<file path="config.mk">
export PLATFORM = ihp-sg13g2
export DESIGN_NAME = popcount_acc_pipe
export DESIGN_NICKNAME = d
export VERILOG_FILES = /design/src/rtl/popcount_acc_pipe.sv
export SDC_FILE = /design/constraint.sdc
export NUM_CORES = 1
export LEC_CHECK = 0
export ABC_AREA = 1
export BUFFER_PORTS_ARGS = -buffer_cell sg13g2_buf_2
export CAP_MARGIN = 40
export CELL_PAD_IN_SITES_DETAIL_PLACEMENT = 0
export CELL_PAD_IN_SITES_GLOBAL_PLACEMENT = 1
export CORE_UTILIZATION = 47
export CTS_BUF_LIST = sg13g2_buf_4 sg13g2_buf_8 sg13g2_buf_16
export CTS_CLUSTER_SIZE = 4
export DETAILED_ROUTE_END_ITERATION = 16
export PLACE_DENSITY_LB_ADDON = 0.1
export SLEW_MARGIN = 10
export SYNTH_ARGS = -nofsm -noshare
export SYNTH_HDL_FRONTEND = slang
export SYNTH_SLANG_ARGS = --single-unit
</file>
<file path="constraint.sdc">
create_clock -name clk -period 7.76 [get_ports clk]
set_clock_uncertainty 0.05 [all_clocks]
set_input_delay 1.164 -clock clk [delete_from_list [all_inputs] [get_ports clk]]
set_output_delay 1.164 -clock clk [all_outputs]
set_load 0.02 [all_outputs]
</file>
<file path="src/rtl/popcount_acc_pipe.sv">
// Streaming popcount accumulator for BNN neurons: optional XNOR, grouped popcount,
// saturating per-frame accumulation, thresholded activation on a valid/ready output.
module popcount_acc_pipe #(
    parameter int unsigned VWIDTH  = 64,
    parameter int unsigned GROUP   = 4,
    parameter int unsigned CWIDTH  = 12,
    parameter bit          XNOR_EN = 1'b1
) (
    input  logic              clk,
    input  logic              rst_n,
    input  logic              in_valid,
    output logic              in_ready,
    input  logic [VWIDTH-1:0] in_data,
    input  logic [VWIDTH-1:0] in_w,
    input  logic              in_last,
    input  logic [CWIDTH-1:0] in_thresh,
    output logic              out_valid,
    input  logic              out_ready,
    output logic [CWIDTH-1:0] out_count,
    output logic              out_bit,
    output logic              out_sat
);

    // NG includes the partial remainder group; padding bits are zero so it counts correctly
    localparam int unsigned NG  = (VWIDTH + GROUP - 1) / GROUP;
    localparam int unsigned PW  = NG * GROUP;
    localparam int unsigned LW  = $clog2(VWIDTH + 1);
    localparam int unsigned SW  = ((CWIDTH > LW) ? CWIDTH : LW) + 1;
    localparam logic [SW:0] MAXV = {{(SW + 1 - CWIDTH){1'b0}}, {CWIDTH{1'b1}}};

    logic              adv_c;
    logic [VWIDTH-1:0] x_c;
    logic [PW-1:0]     xp_c;
    logic [NG*3-1:0]   grp_cnt_c;

    logic              a_valid;
    logic              a_last;
    logic [CWIDTH-1:0] a_thresh;
    logic [NG*3-1:0]   a_cnt;

    logic [CWIDTH-1:0] acc;
    logic              sat;

    logic [SW-1:0]     s_c;
    logic [SW:0]       t_full_c;
    logic              ovf_c;
    logic [CWIDTH-1:0] t_c;

    // Whole pipeline stalls only while a result is held unaccepted
    assign adv_c    = !(out_valid && !out_ready);
    assign in_ready = adv_c;

    assign x_c  = XNOR_EN ? ~(in_data ^ in_w) : in_data;
    assign xp_c = PW'(x_c);

    // Stage A leaf-group counts
    always_comb begin
        grp_cnt_c = '0;
        for (int unsigned g = 0; g < NG; g++) begin
            for (int unsigned b = 0; b < GROUP; b++) begin
                grp_cnt_c[g*3 +: 3] = grp_cnt_c[g*3 +: 3] + 3'(xp_c[g*GROUP + b]);
            end
        end
    end

    always_ff @(posedge clk or negedge rst_n) begin
        if (!rst_n) begin
            a_valid  <= 1'b0;
            a_last   <= 1'b0;
            a_thresh <= '0;
            a_cnt    <= '0;
        end else if (adv_c) begin
            a_valid <= in_valid;
            if (in_valid) begin
                a_cnt    <= grp_cnt_c;
                a_last   <= in_last;
                a_thresh <= in_thresh;
            end
        end
    end

    // Stage B: group sum and saturating accumulate, sized so nothing can wrap
    always_comb begin
        s_c = '0;
        for (int unsigned g = 0; g < NG; g++) begin
            s_c = s_c + SW'(a_cnt[g*3 +: 3]);
        end
        t_full_c = (SW + 1)'(acc) + (SW + 1)'(s_c);
        ovf_c    = (t_full_c > MAXV);
        t_c      = ovf_c ? {CWIDTH{1'b1}} : t_full_c[CWIDTH-1:0];
    end

    always_ff @(posedge clk or negedge rst_n) begin
        if (!rst_n) begin
            acc       <= '0;
            sat       <= 1'b0;
            out_valid <= 1'b0;
            out_count <= '0;
            out_bit   <= 1'b0;
            out_sat   <= 1'b0;
        end else if (adv_c) begin
            out_valid <= a_valid && a_last;
            if (a_valid) begin
                if (a_last) begin
                    out_count <= t_c;
                    out_sat   <= sat | ovf_c;
                    out_bit   <= (t_c >= a_thresh);
                    acc       <= '0;
                    sat       <= 1'b0;
                end else begin
                    acc <= t_c;
                    sat <= sat | ovf_c;
                end
            end
        end
    end

endmodule
</file>
==> impl_metrics.yaml, run 1 <==
outcome:
  status: "complete, but fails checks"
  failed_checks: "max-fanout violations"
detailed_routing:
  drc_errors: 0
  via_per_inst: 5.28
  wl_metal3_um: 10800
  wl_metal2_um: 12200
  postRouteAntennaNets: 0
  initialDrtViolationCount: 193
  wire_per_inst_um: 20.4
  wl_metal4_um: 205
  routed_wl_um: 23200
  vias: 6015
  drtPass1Iterations: 4
critical_path:
  r2r_end: "out_bit"
  slowest_delay_ns: 0.25
  r2r_cells: 40
  reg2reg_from: "a_cnt[32]"
  crit_start: "a_cnt[32]"
  arrival_ns: 3.90
  worstSetupEndpoint: "out_bit"
  worstPathRequired_ns: 7.89
  critPathMaxFanout: 8
  cp-end-kind: "register"
  critPathKind: "register to register"
  cpMostUsedCell: "nand2_2"
  slowest_stage: "nand3_1"
  start_kind: "register"
  r2r_slack_ns: 3.99
timing:
  finalHoldViolCount: 0
  finalSetupViolCount: 0
  worst_slew_pin_slew_ns: 0.279
  min_period_ns: 3.77
  drv_slew: 0
  fin_ws_ns: 3.99
  finalCritPeriodShare: 0.485
  fmax_mhz: 265
  maxSlewHeadroom: 0.889
  drv_fanout: 1
  rsz0062_at_grt: "no"
  setup-tns-final_ns: 0
yosys:
  muxShareOfSynthArea: 0.0128
  synth_seq_cells: 90
  syn_area_mm2: 0.0127
  syn-num-nets: 1084
  synth_top_cell_by_area: "dfrbpq_1"
  synth_cell_types: 28
  synth_top_area_frac: 0.346
  synth_ff_type: "dfrbpq_1"
  synthCells: 939
  synth_compound_area_frac: 0.136
  synth_area_leaders: "dfrbpq_1 35%, xnor2_1 15%, nand2_1 6.1%"
  avgSynthCellArea_um2: 13.6
  ys_seq_area_frac: 0.346
  synth_comb_area_leader: "simple AND/OR/NAND/NOR gates"
  synth-xor-area-share: 0.211
  yosys_warnings: 1
  synthSimpleGateAreaFrac: 0.228
run:
  max-cap-violations: 0
floorplan:
  num_rows: 43
  nWellTaps: 0
  die_width_um: 200
  die_y_um: 200
  core-area_mm2: 0.0267
  ios: 161
  initial_core_util: 0.477
  die_area_mm2: 0.0398
cts:
  cts_max_level: 4
  cts_sinks: 90
  clock_latency_ns: 0.30
  cts_buffer_depth: 2
  cts-buffers-inserted: 17
  cts_hold_buf: 0
  ctsResizeCount: 0
  cts_tree: "done"
  cts_root_buf: "buf_8"
  cts_setup_buffers: 0
  clk_pin_slew_ns: 0.03
min_path:
  worstHoldStart: "a_cnt[2]"
  min-delay-path-class: "register to register"
placed_design:
  dpl.hpwl_um: 19500
  dp_slack_ns: 3.99
  globalplace.congestion: 0.564
  portBuffers: 160
cells_and_area:
  area_delta_synth_final_pct: 18.1
  n_fill_cell: 1538
  nNetsFinal: 1280
  multi_input_area_mm2: 0.00748
  n_antenna_cell: 0
  drive_gt1_frac: 0.206
  ff_latch_area_mm2: 0.00441
global_routing:
  grt_usage: 0.0793
  grt_max_degree: 17
  grt_pass1_wl_um: 37200
  antenna_found_initial: 0
  grt_overflow: 0
  first_global_vias: 6343
cells by family (layout without fill, tap and decap cells):
logic type / Yosys count / in the layout
AOI/OAI and AO/OA: 176 / 176
xor gates and xnor gates: 185 / 185
DFF: 90 / 90
and+or+nand+nor: 342 / 342
buffers and inverters: 137 / 337
muxes: 9 / 9
worst max-delay path, delay by kind of cell, from the launching register on:
kind | cells | cell delay (ns)
buffers and inverters | 3 | 0.32
DFF | 1 | 0.19
xor gates and xnor gates | 7 | 1.13
AOI/OAI and AO/OA | 1 | 0.05
and+or+nand+nor | 29 | 1.92
per-stage QoR:
| step | instances | hold WS, ns | area, µm² | util |
|---|---|---|---|---|
| after floorplan | 939 | 0.223 | 12700 | - |
| after global placement | 1116 | 0.238 | 14300 | 0.534 |
| after detailed placement | 1116 | 0.241 | 14300 | 0.534 |
| after CTS | 1139 | 0.250 | 15000 | 0.564 |
| after global routing | 1139 | 0.262 | 15000 | 0.564 |
| final | 1139 | 0.244 | 15000 | 0.564 |
registers in the layout, indices dropped and copies added (netlist names):
name	count
a_cnt	48
a_thresh	12
acc	12
out_count	12
a_last	1
a_valid	1
out_bit	1
out_sat	1
out_valid	1
sat	1
synth_stat cells (6+ instances only):
cell type,number
xnor2_1,135
inv_1,114
nand2_1,107
dfrbpq_1,90
a21oi_1,77
nor2_1,70
o21ai_1,62
xor2_1,50
nand3_1,44
nand2_2,40
and2_1,37
a21o_1,31
nand2b_1,16
buf_1,15
nor2b_1,14
mux2_1,9
inv_2,6
per-layer routing:
layer	vias to the layer above	part of all wire	global-route usage
Metal5	-	0	0
Metal4	0	0.0088	0
Metal1	3431	-	-
Metal3	33	0.46	0.138
Metal2	2551	0.53	0.183
how the worst min path moves through the flow:
stage / end / slack, ns / depth (start not counted)
2_1_floorplan: a_cnt[2] / 0.22 / 2
3_3_place_gp: a_cnt[2] / 0.24 / 2
3_5_place_dp: a_cnt[2] / 0.24 / 2
4_1_cts: a_cnt[2] / 0.25 / 2
5_1_grt: out_count[4] / 0.26 / 2
6_report: a_cnt[2] / 0.24 / 2
area by class of cell:
| type | count | area share |
|---|---|---|
| timing repair buffer | 194 | 0.113 |
| clock inverter | 6 | 0.00217 |
| inverter | 120 | 0.0442 |
| multi-input combinational | 712 | 0.498 |
| clock buffer | 17 | 0.0498 |
| sequential | 90 | 0.293 |
cell usage in the layout (no fill, tap or decap), types with 4 or more instances in the layout:
| cell | netlist | layout |
|---|---|---|
| nor2_1 | 70 | 70 |
| o21ai_1 | 62 | 62 |
| inv_1 | 114 | 120 |
| dfrbpq_1 | 90 | 90 |
| a21oi_2 | 4 | 4 |
| xnor2_1 | 135 | 135 |
| nand2b_1 | 16 | 16 |
| nand2_1 | 107 | 107 |
| inv_2 | 6 | 6 |
| and2_1 | 37 | 37 |
| a21o_1 | 31 | 31 |
| nand3_1 | 44 | 44 |
| mux2_1 | 9 | 9 |
| buf_1 | 15 | 34 |
| buf_16 | 1 | 16 |
| xor2_1 | 50 | 50 |
| buf_2 | 0 | 160 |
| nand2_2 | 40 | 40 |
| a21oi_1 | 77 | 77 |
| nor2b_1 | 14 | 14 |
Power of run 1 is not shown: default switching activity piles up to over one toggle a cycle in this logic, so the estimate is an artifact.
==> inputs of run 2 (changes only) <==
- CORE_UTILIZATION: 47 -> 44
- clock period: 7.76 -> 3.9 ns (I/O delays scaled with it)
==> run 2 against run 1 <==
Compared with the run above: the run still ends with max-fanout violations unresolved; non-clock buffer count grew 11; cell count grew 0.97%; register-to-register slack worse by 3.6 ns; utilization down 2.7 points; via count up 0.30%; first-iteration DRC count fell by 2.1%; sequential share of layout area is 0.19 points lower; die area up 5.6%; design area rose by 0.64%; flip-flop and latch count unchanged; global-route usage decreased by 0.32 points; critical path depth increased by 5.
==> impl_metrics.yaml, run 2 (synthesized netlist as in run 1, its figures left out) <==
floorplan:
  nWellTaps: 0
  initial_core_util: 0.452
  ios: 161
  core-area_mm2: 0.0282
  num_rows: 44
  die_area_mm2: 0.0421
  die_width_um: 205
  die_y_um: 205
detailed_routing:
  initialDrtViolationCount: 189
  drc_errors: 0
  routed_wl_um: 23400
  wl_metal4_um: 121
  vias: 6033
  wl_metal2_um: 12300
  via_per_inst: 5.25
  wire_per_inst_um: 20.4
  drtPass1Iterations: 4
  postRouteAntennaNets: 0
  wl_metal3_um: 11000
cts:
  clk_pin_slew_ns: 0.03
  cts_max_level: 4
  cts_hold_buf: 0
  cts-buffers-inserted: 17
  cts_root_buf: "buf_8"
  clock_latency_ns: 0.31
  cts_buffer_depth: 2
  cts_tree: "done"
  cts_sinks: 90
critical_path:
  cp-end-kind: "register"
  cpMostUsedCell: "nand2_2"
  arrival_ns: 3.70
  slowest_stage: "dfrbpq_1"
  worstPathRequired_ns: 4.04
  critPathMaxFanout: 6
  slowest_delay_ns: 0.22
  start_kind: "register"
  critPathKind: "register to register"
cells_and_area:
  fin_cells: 1150
  top_register: "a_cnt"
  drive_gt1_frac: 0.207
  n_antenna_cell: 0
  final_common_cell: "buf_2"
  area_delta_synth_final_pct: 18.8
  largest_reg_flops: 48
  mostFrequentLayoutCells: "161 x buf_2, 135 x xnor2_1, 120 x inv_1"
  nNetsFinal: 1291
  n_fill_cell: 1681
placed_design:
  globalplace.congestion: 0.563
  dpl.hpwl_um: 19700
  dp_cells: 1118
  portBuffers: 160
outcome:
  status: "complete, but fails checks"
  failed_checks: "max-fanout violations"
run:
  max-cap-violations: 0
timing:
  min_period_ns: 3.56
  maxSlewHeadroom: 0.844
  drv_fanout: 1
  drv_slew: 0
  finalSetupViolCount: 0
  finalHoldViolCount: 0
  finalCritPeriodShare: 0.912
  worst_slew_pin_slew_ns: 0.392
  fmax_mhz: 281
min_path:
  min-delay-path-class: "register to register"
global_routing:
  grt_pass1_wl_um: 37600
  grt_overflow: 0
  grt_max_degree: 17
  first_global_vias: 6500
  antenna_found_initial: 0
  grt_usage: 0.0760
-- run 2: cell types whose count changed in the layout (fill, tap and decap cells not counted) --
cell | previous run | this run
buf_4 | 0 | 2
buf_1 | 34 | 42
buf_2 | 160 | 161
-- run 2: cell type report --
type	instances	area (µm²)	share of cell area
Sequential cell	90	4410	0.291
Clock inverter	6	32.7	0.00216
Multi-Input combinational cell	712	7480	0.494
Timing Repair Buffer	205	1790	0.119
Clock buffer	17	749	0.0495
Inverter	120	664	0.0439
-- run 2: path summary, 6_finish.rpt --
check                      slack, ns       endpoint  cells past startpoint      from
max                             0.34        out_bit                     45  a_cnt[1]
min                             0.25       a_cnt[2]                      2  a_cnt[2]
max reg2reg                     0.34        out_bit                     45  a_cnt[1]
min reg2reg                     0.25       a_cnt[2]                      2  a_cnt[2]
max in group asynchronous       2.50       a_cnt[6]                      4     rst_n
min in group asynchronous       0.46  out_count[11]                      1     rst_n
-- run 2: worst max-delay path, delay by kind of cell, from the launching register on --
family	cells	cell delay [ns]
compound gates	1	0.06
xor+xnor	6	0.81
buf+inv	6	0.49
flops	1	0.22
simple gates	32	1.86
-- run 2: repair_timing --
action                                 CTS  global route
gates resized for setup                  0             2
setup buffers                            0             9
setup endpoints to repair                0             1
endpoints found under the hold margin    0             0
-- run 2: routing by layer --
metal	up-vias	global-route usage	share of wire
Metal1	3453	-	-
Metal2	2545	0.173	0.52
Metal3	33	0.134	0.47
Metal4	2	0	0.0052
Metal5	-	0	0.00017
-- run 2: per-stage QoR --
step | utilization | hold slack, ns | instance area [µm²] | setup TNS, ns | setup WS, ns
after detailed placement | 0.506 | 0.243 | 14300 | 0 | 0.249
after floorplan | - | 0.223 | 12700 | 0 | 0.671
after global placement | 0.506 | 0.239 | 14300 | 0 | 0.374
after CTS | 0.534 | 0.253 | 15100 | 0 | 0.252
after global routing | 0.537 | 0.263 | 15100 | -0.00533 | -0.00533
final | 0.537 | 0.249 | 15100 | 0 | 0.344
Power of run 2 is left out for the same reason.
==> inputs of run 3 (changes only) <==
- BUFFER_PORTS_ARGS: -buffer_cell sg13g2_buf_2 -> -buffer_cell sg13g2_buf_1
==> run 3 against run 2 <==
Compared with the run above: the run still ends with max-fanout violations unresolved; routed wire length decreased by 1.3%; flip-flop and latch count unchanged; global-route usage about the same; cell count increased by 0.17%; worst setup slack improved by 0.011 ns; design area decreased by 1.8%; die area unchanged; non-clock buffer count increased by 2; register-to-register slack about the same; critical path type unchanged.
==> impl_metrics.yaml, run 3 (synthesized netlist as in run 1, its figures left out) <==
floorplan:
  num_rows: 44
  nWellTaps: 0
  die_area_mm2: 0.0421
  core-area_mm2: 0.0282
  die_y_um: 205
  die_width_um: 205
  ios: 161
  initial_core_util: 0.452
cts:
  cts_max_level: 4
  cts-buffers-inserted: 17
  cts_buffer_depth: 2
  cts_root_buf: "buf_8"
  clk_pin_slew_ns: 0.03
  clock_latency_ns: 0.30
  cts_sinks: 90
  cts_tree: "done"
placed_design:
  dp_slack_ns: 0.311
  globalplace.congestion: 0.565
  placed_cell_area_mm2: 0.0140
  dpl.hpwl_um: 19700
  portBuffers: 160
cells_and_area:
  n_antenna_cell: 0
  largest_reg_flops: 48
  area_delta_synth_final_pct: 16.7
  final_cell_area_mm2: 0.0149
  n_fill_cell: 1662
  drive_gt1_frac: 0.0686
  final_common_cell: "buf_1"
  top_register: "a_cnt"
  nNetsFinal: 1293
  mostFrequentLayoutCells: "204 x buf_1, 135 x xnor2_1, 120 x inv_1"
outcome:
  status: "complete, but fails checks"
  failed_checks: "max-fanout violations"
critical_path:
  arrival_ns: 3.68
  path_buf_inv: 4
  critPathMaxFanout: 7
  worstPathRequired_ns: 4.03
  start_kind: "register"
  critPathKind: "register to register"
  cp-end-kind: "register"
  slowest_stage: "dfrbpq_1"
  path_delay_family: "simple AND/OR/NAND/NOR gates"
  cpMostUsedCell: "nand2_2"
  slowest_delay_ns: 0.21
global_routing:
  grt_usage: 0.0762
  first_global_vias: 6504
  antenna_found_initial: 0
  grt_pass1_wl_um: 37600
  grt_overflow: 0
  grt_max_degree: 17
timing:
  fmax_mhz: 282
  worst_slew_pin_slew_ns: 0.257
  finalCritPeriodShare: 0.909
  setup-tns-final_ns: 0
  fin_ws_ns: 0.355
  drv_fanout: 1
  finalSetupViolCount: 0
  maxSlewHeadroom: 0.898
  finalHoldViolCount: 0
  min_period_ns: 3.54
  drv_slew: 0
run:
  max-cap-violations: 0
detailed_routing:
  initialDrtViolationCount: 188
  vias: 6039
  routed_wl_um: 23100
  drtPass1Iterations: 4
  drc_errors: 0
  via_per_inst: 5.24
  wire_per_inst_um: 20.1
  postRouteAntennaNets: 0
min_path:
  min-delay-path-class: "register to register"
[run 3: cell count changes in the layout (fill, tap and decap cells not counted)]
cell / previous run / this run
buf_2: 161 / 2
a21oi_2: 4 / 5
buf_1: 42 / 204
buf_4: 2 / 1
a21oi_1: 77 / 76
[run 3: worst paths after layout]
kind,start,slack [ns],endpoint,cells after the start
worst max-delay path,a_cnt[4],0.36,out_bit,38
worst min-delay path,a_cnt[5],0.24,a_cnt[5],2
worst max register to register,a_cnt[4],0.36,out_bit,38
worst min register to register,a_cnt[5],0.24,a_cnt[5],2
max in group asynchronous,rst_n,2.38,a_cnt[19],5
min in group asynchronous,rst_n,0.48,out_count[9],1
[run 3: layout make-up]
| cell class | count | area (µm²) | share of cell area |
|---|---|---|---|
| flip-flops and latches | 90 | 4410 | 0.297 |
| clock buffers | 17 | 749 | 0.0504 |
| inverters | 120 | 664 | 0.0447 |
| clock inverters | 6 | 32.7 | 0.00220 |
| repair buffers | 207 | 1510 | 0.102 |
| multi-input cells | 712 | 7490 | 0.504 |
[run 3: what timing repair did]
item | in CTS | in global routing
setup endpoints to repair | 0 | 1
setup buffers | 0 | 8
hold buffers | 0 | 0
resized for setup | 0 | 4
[run 3: layer usage]
layer	track usage	routed length, µm	up-vias
Metal5	0	0	-
Metal4	0	233	0
Metal3	0.135	11000	32
Metal2	0.173	11900	2555
Metal1	-	-	3452
[run 3: per-stage QoR]
step / hold slack, ns / instances / util
after detailed placement: 0.238 / 1121 / 0.497
final: 0.243 / 1152 / 0.527
after global routing: 0.258 / 1152 / 0.527
after floorplan: 0.223 / 939 / -
after global placement: 0.237 / 1121 / 0.497
after CTS: 0.247 / 1144 / 0.525
[run 3: tightest hold or removal path: stages (launching register included)]
cell      delay [ns]
dfrbpq_1        0.18
inv_2           0.03
a21oi_1         0.05
Power of run 3 is left out for the same reason.
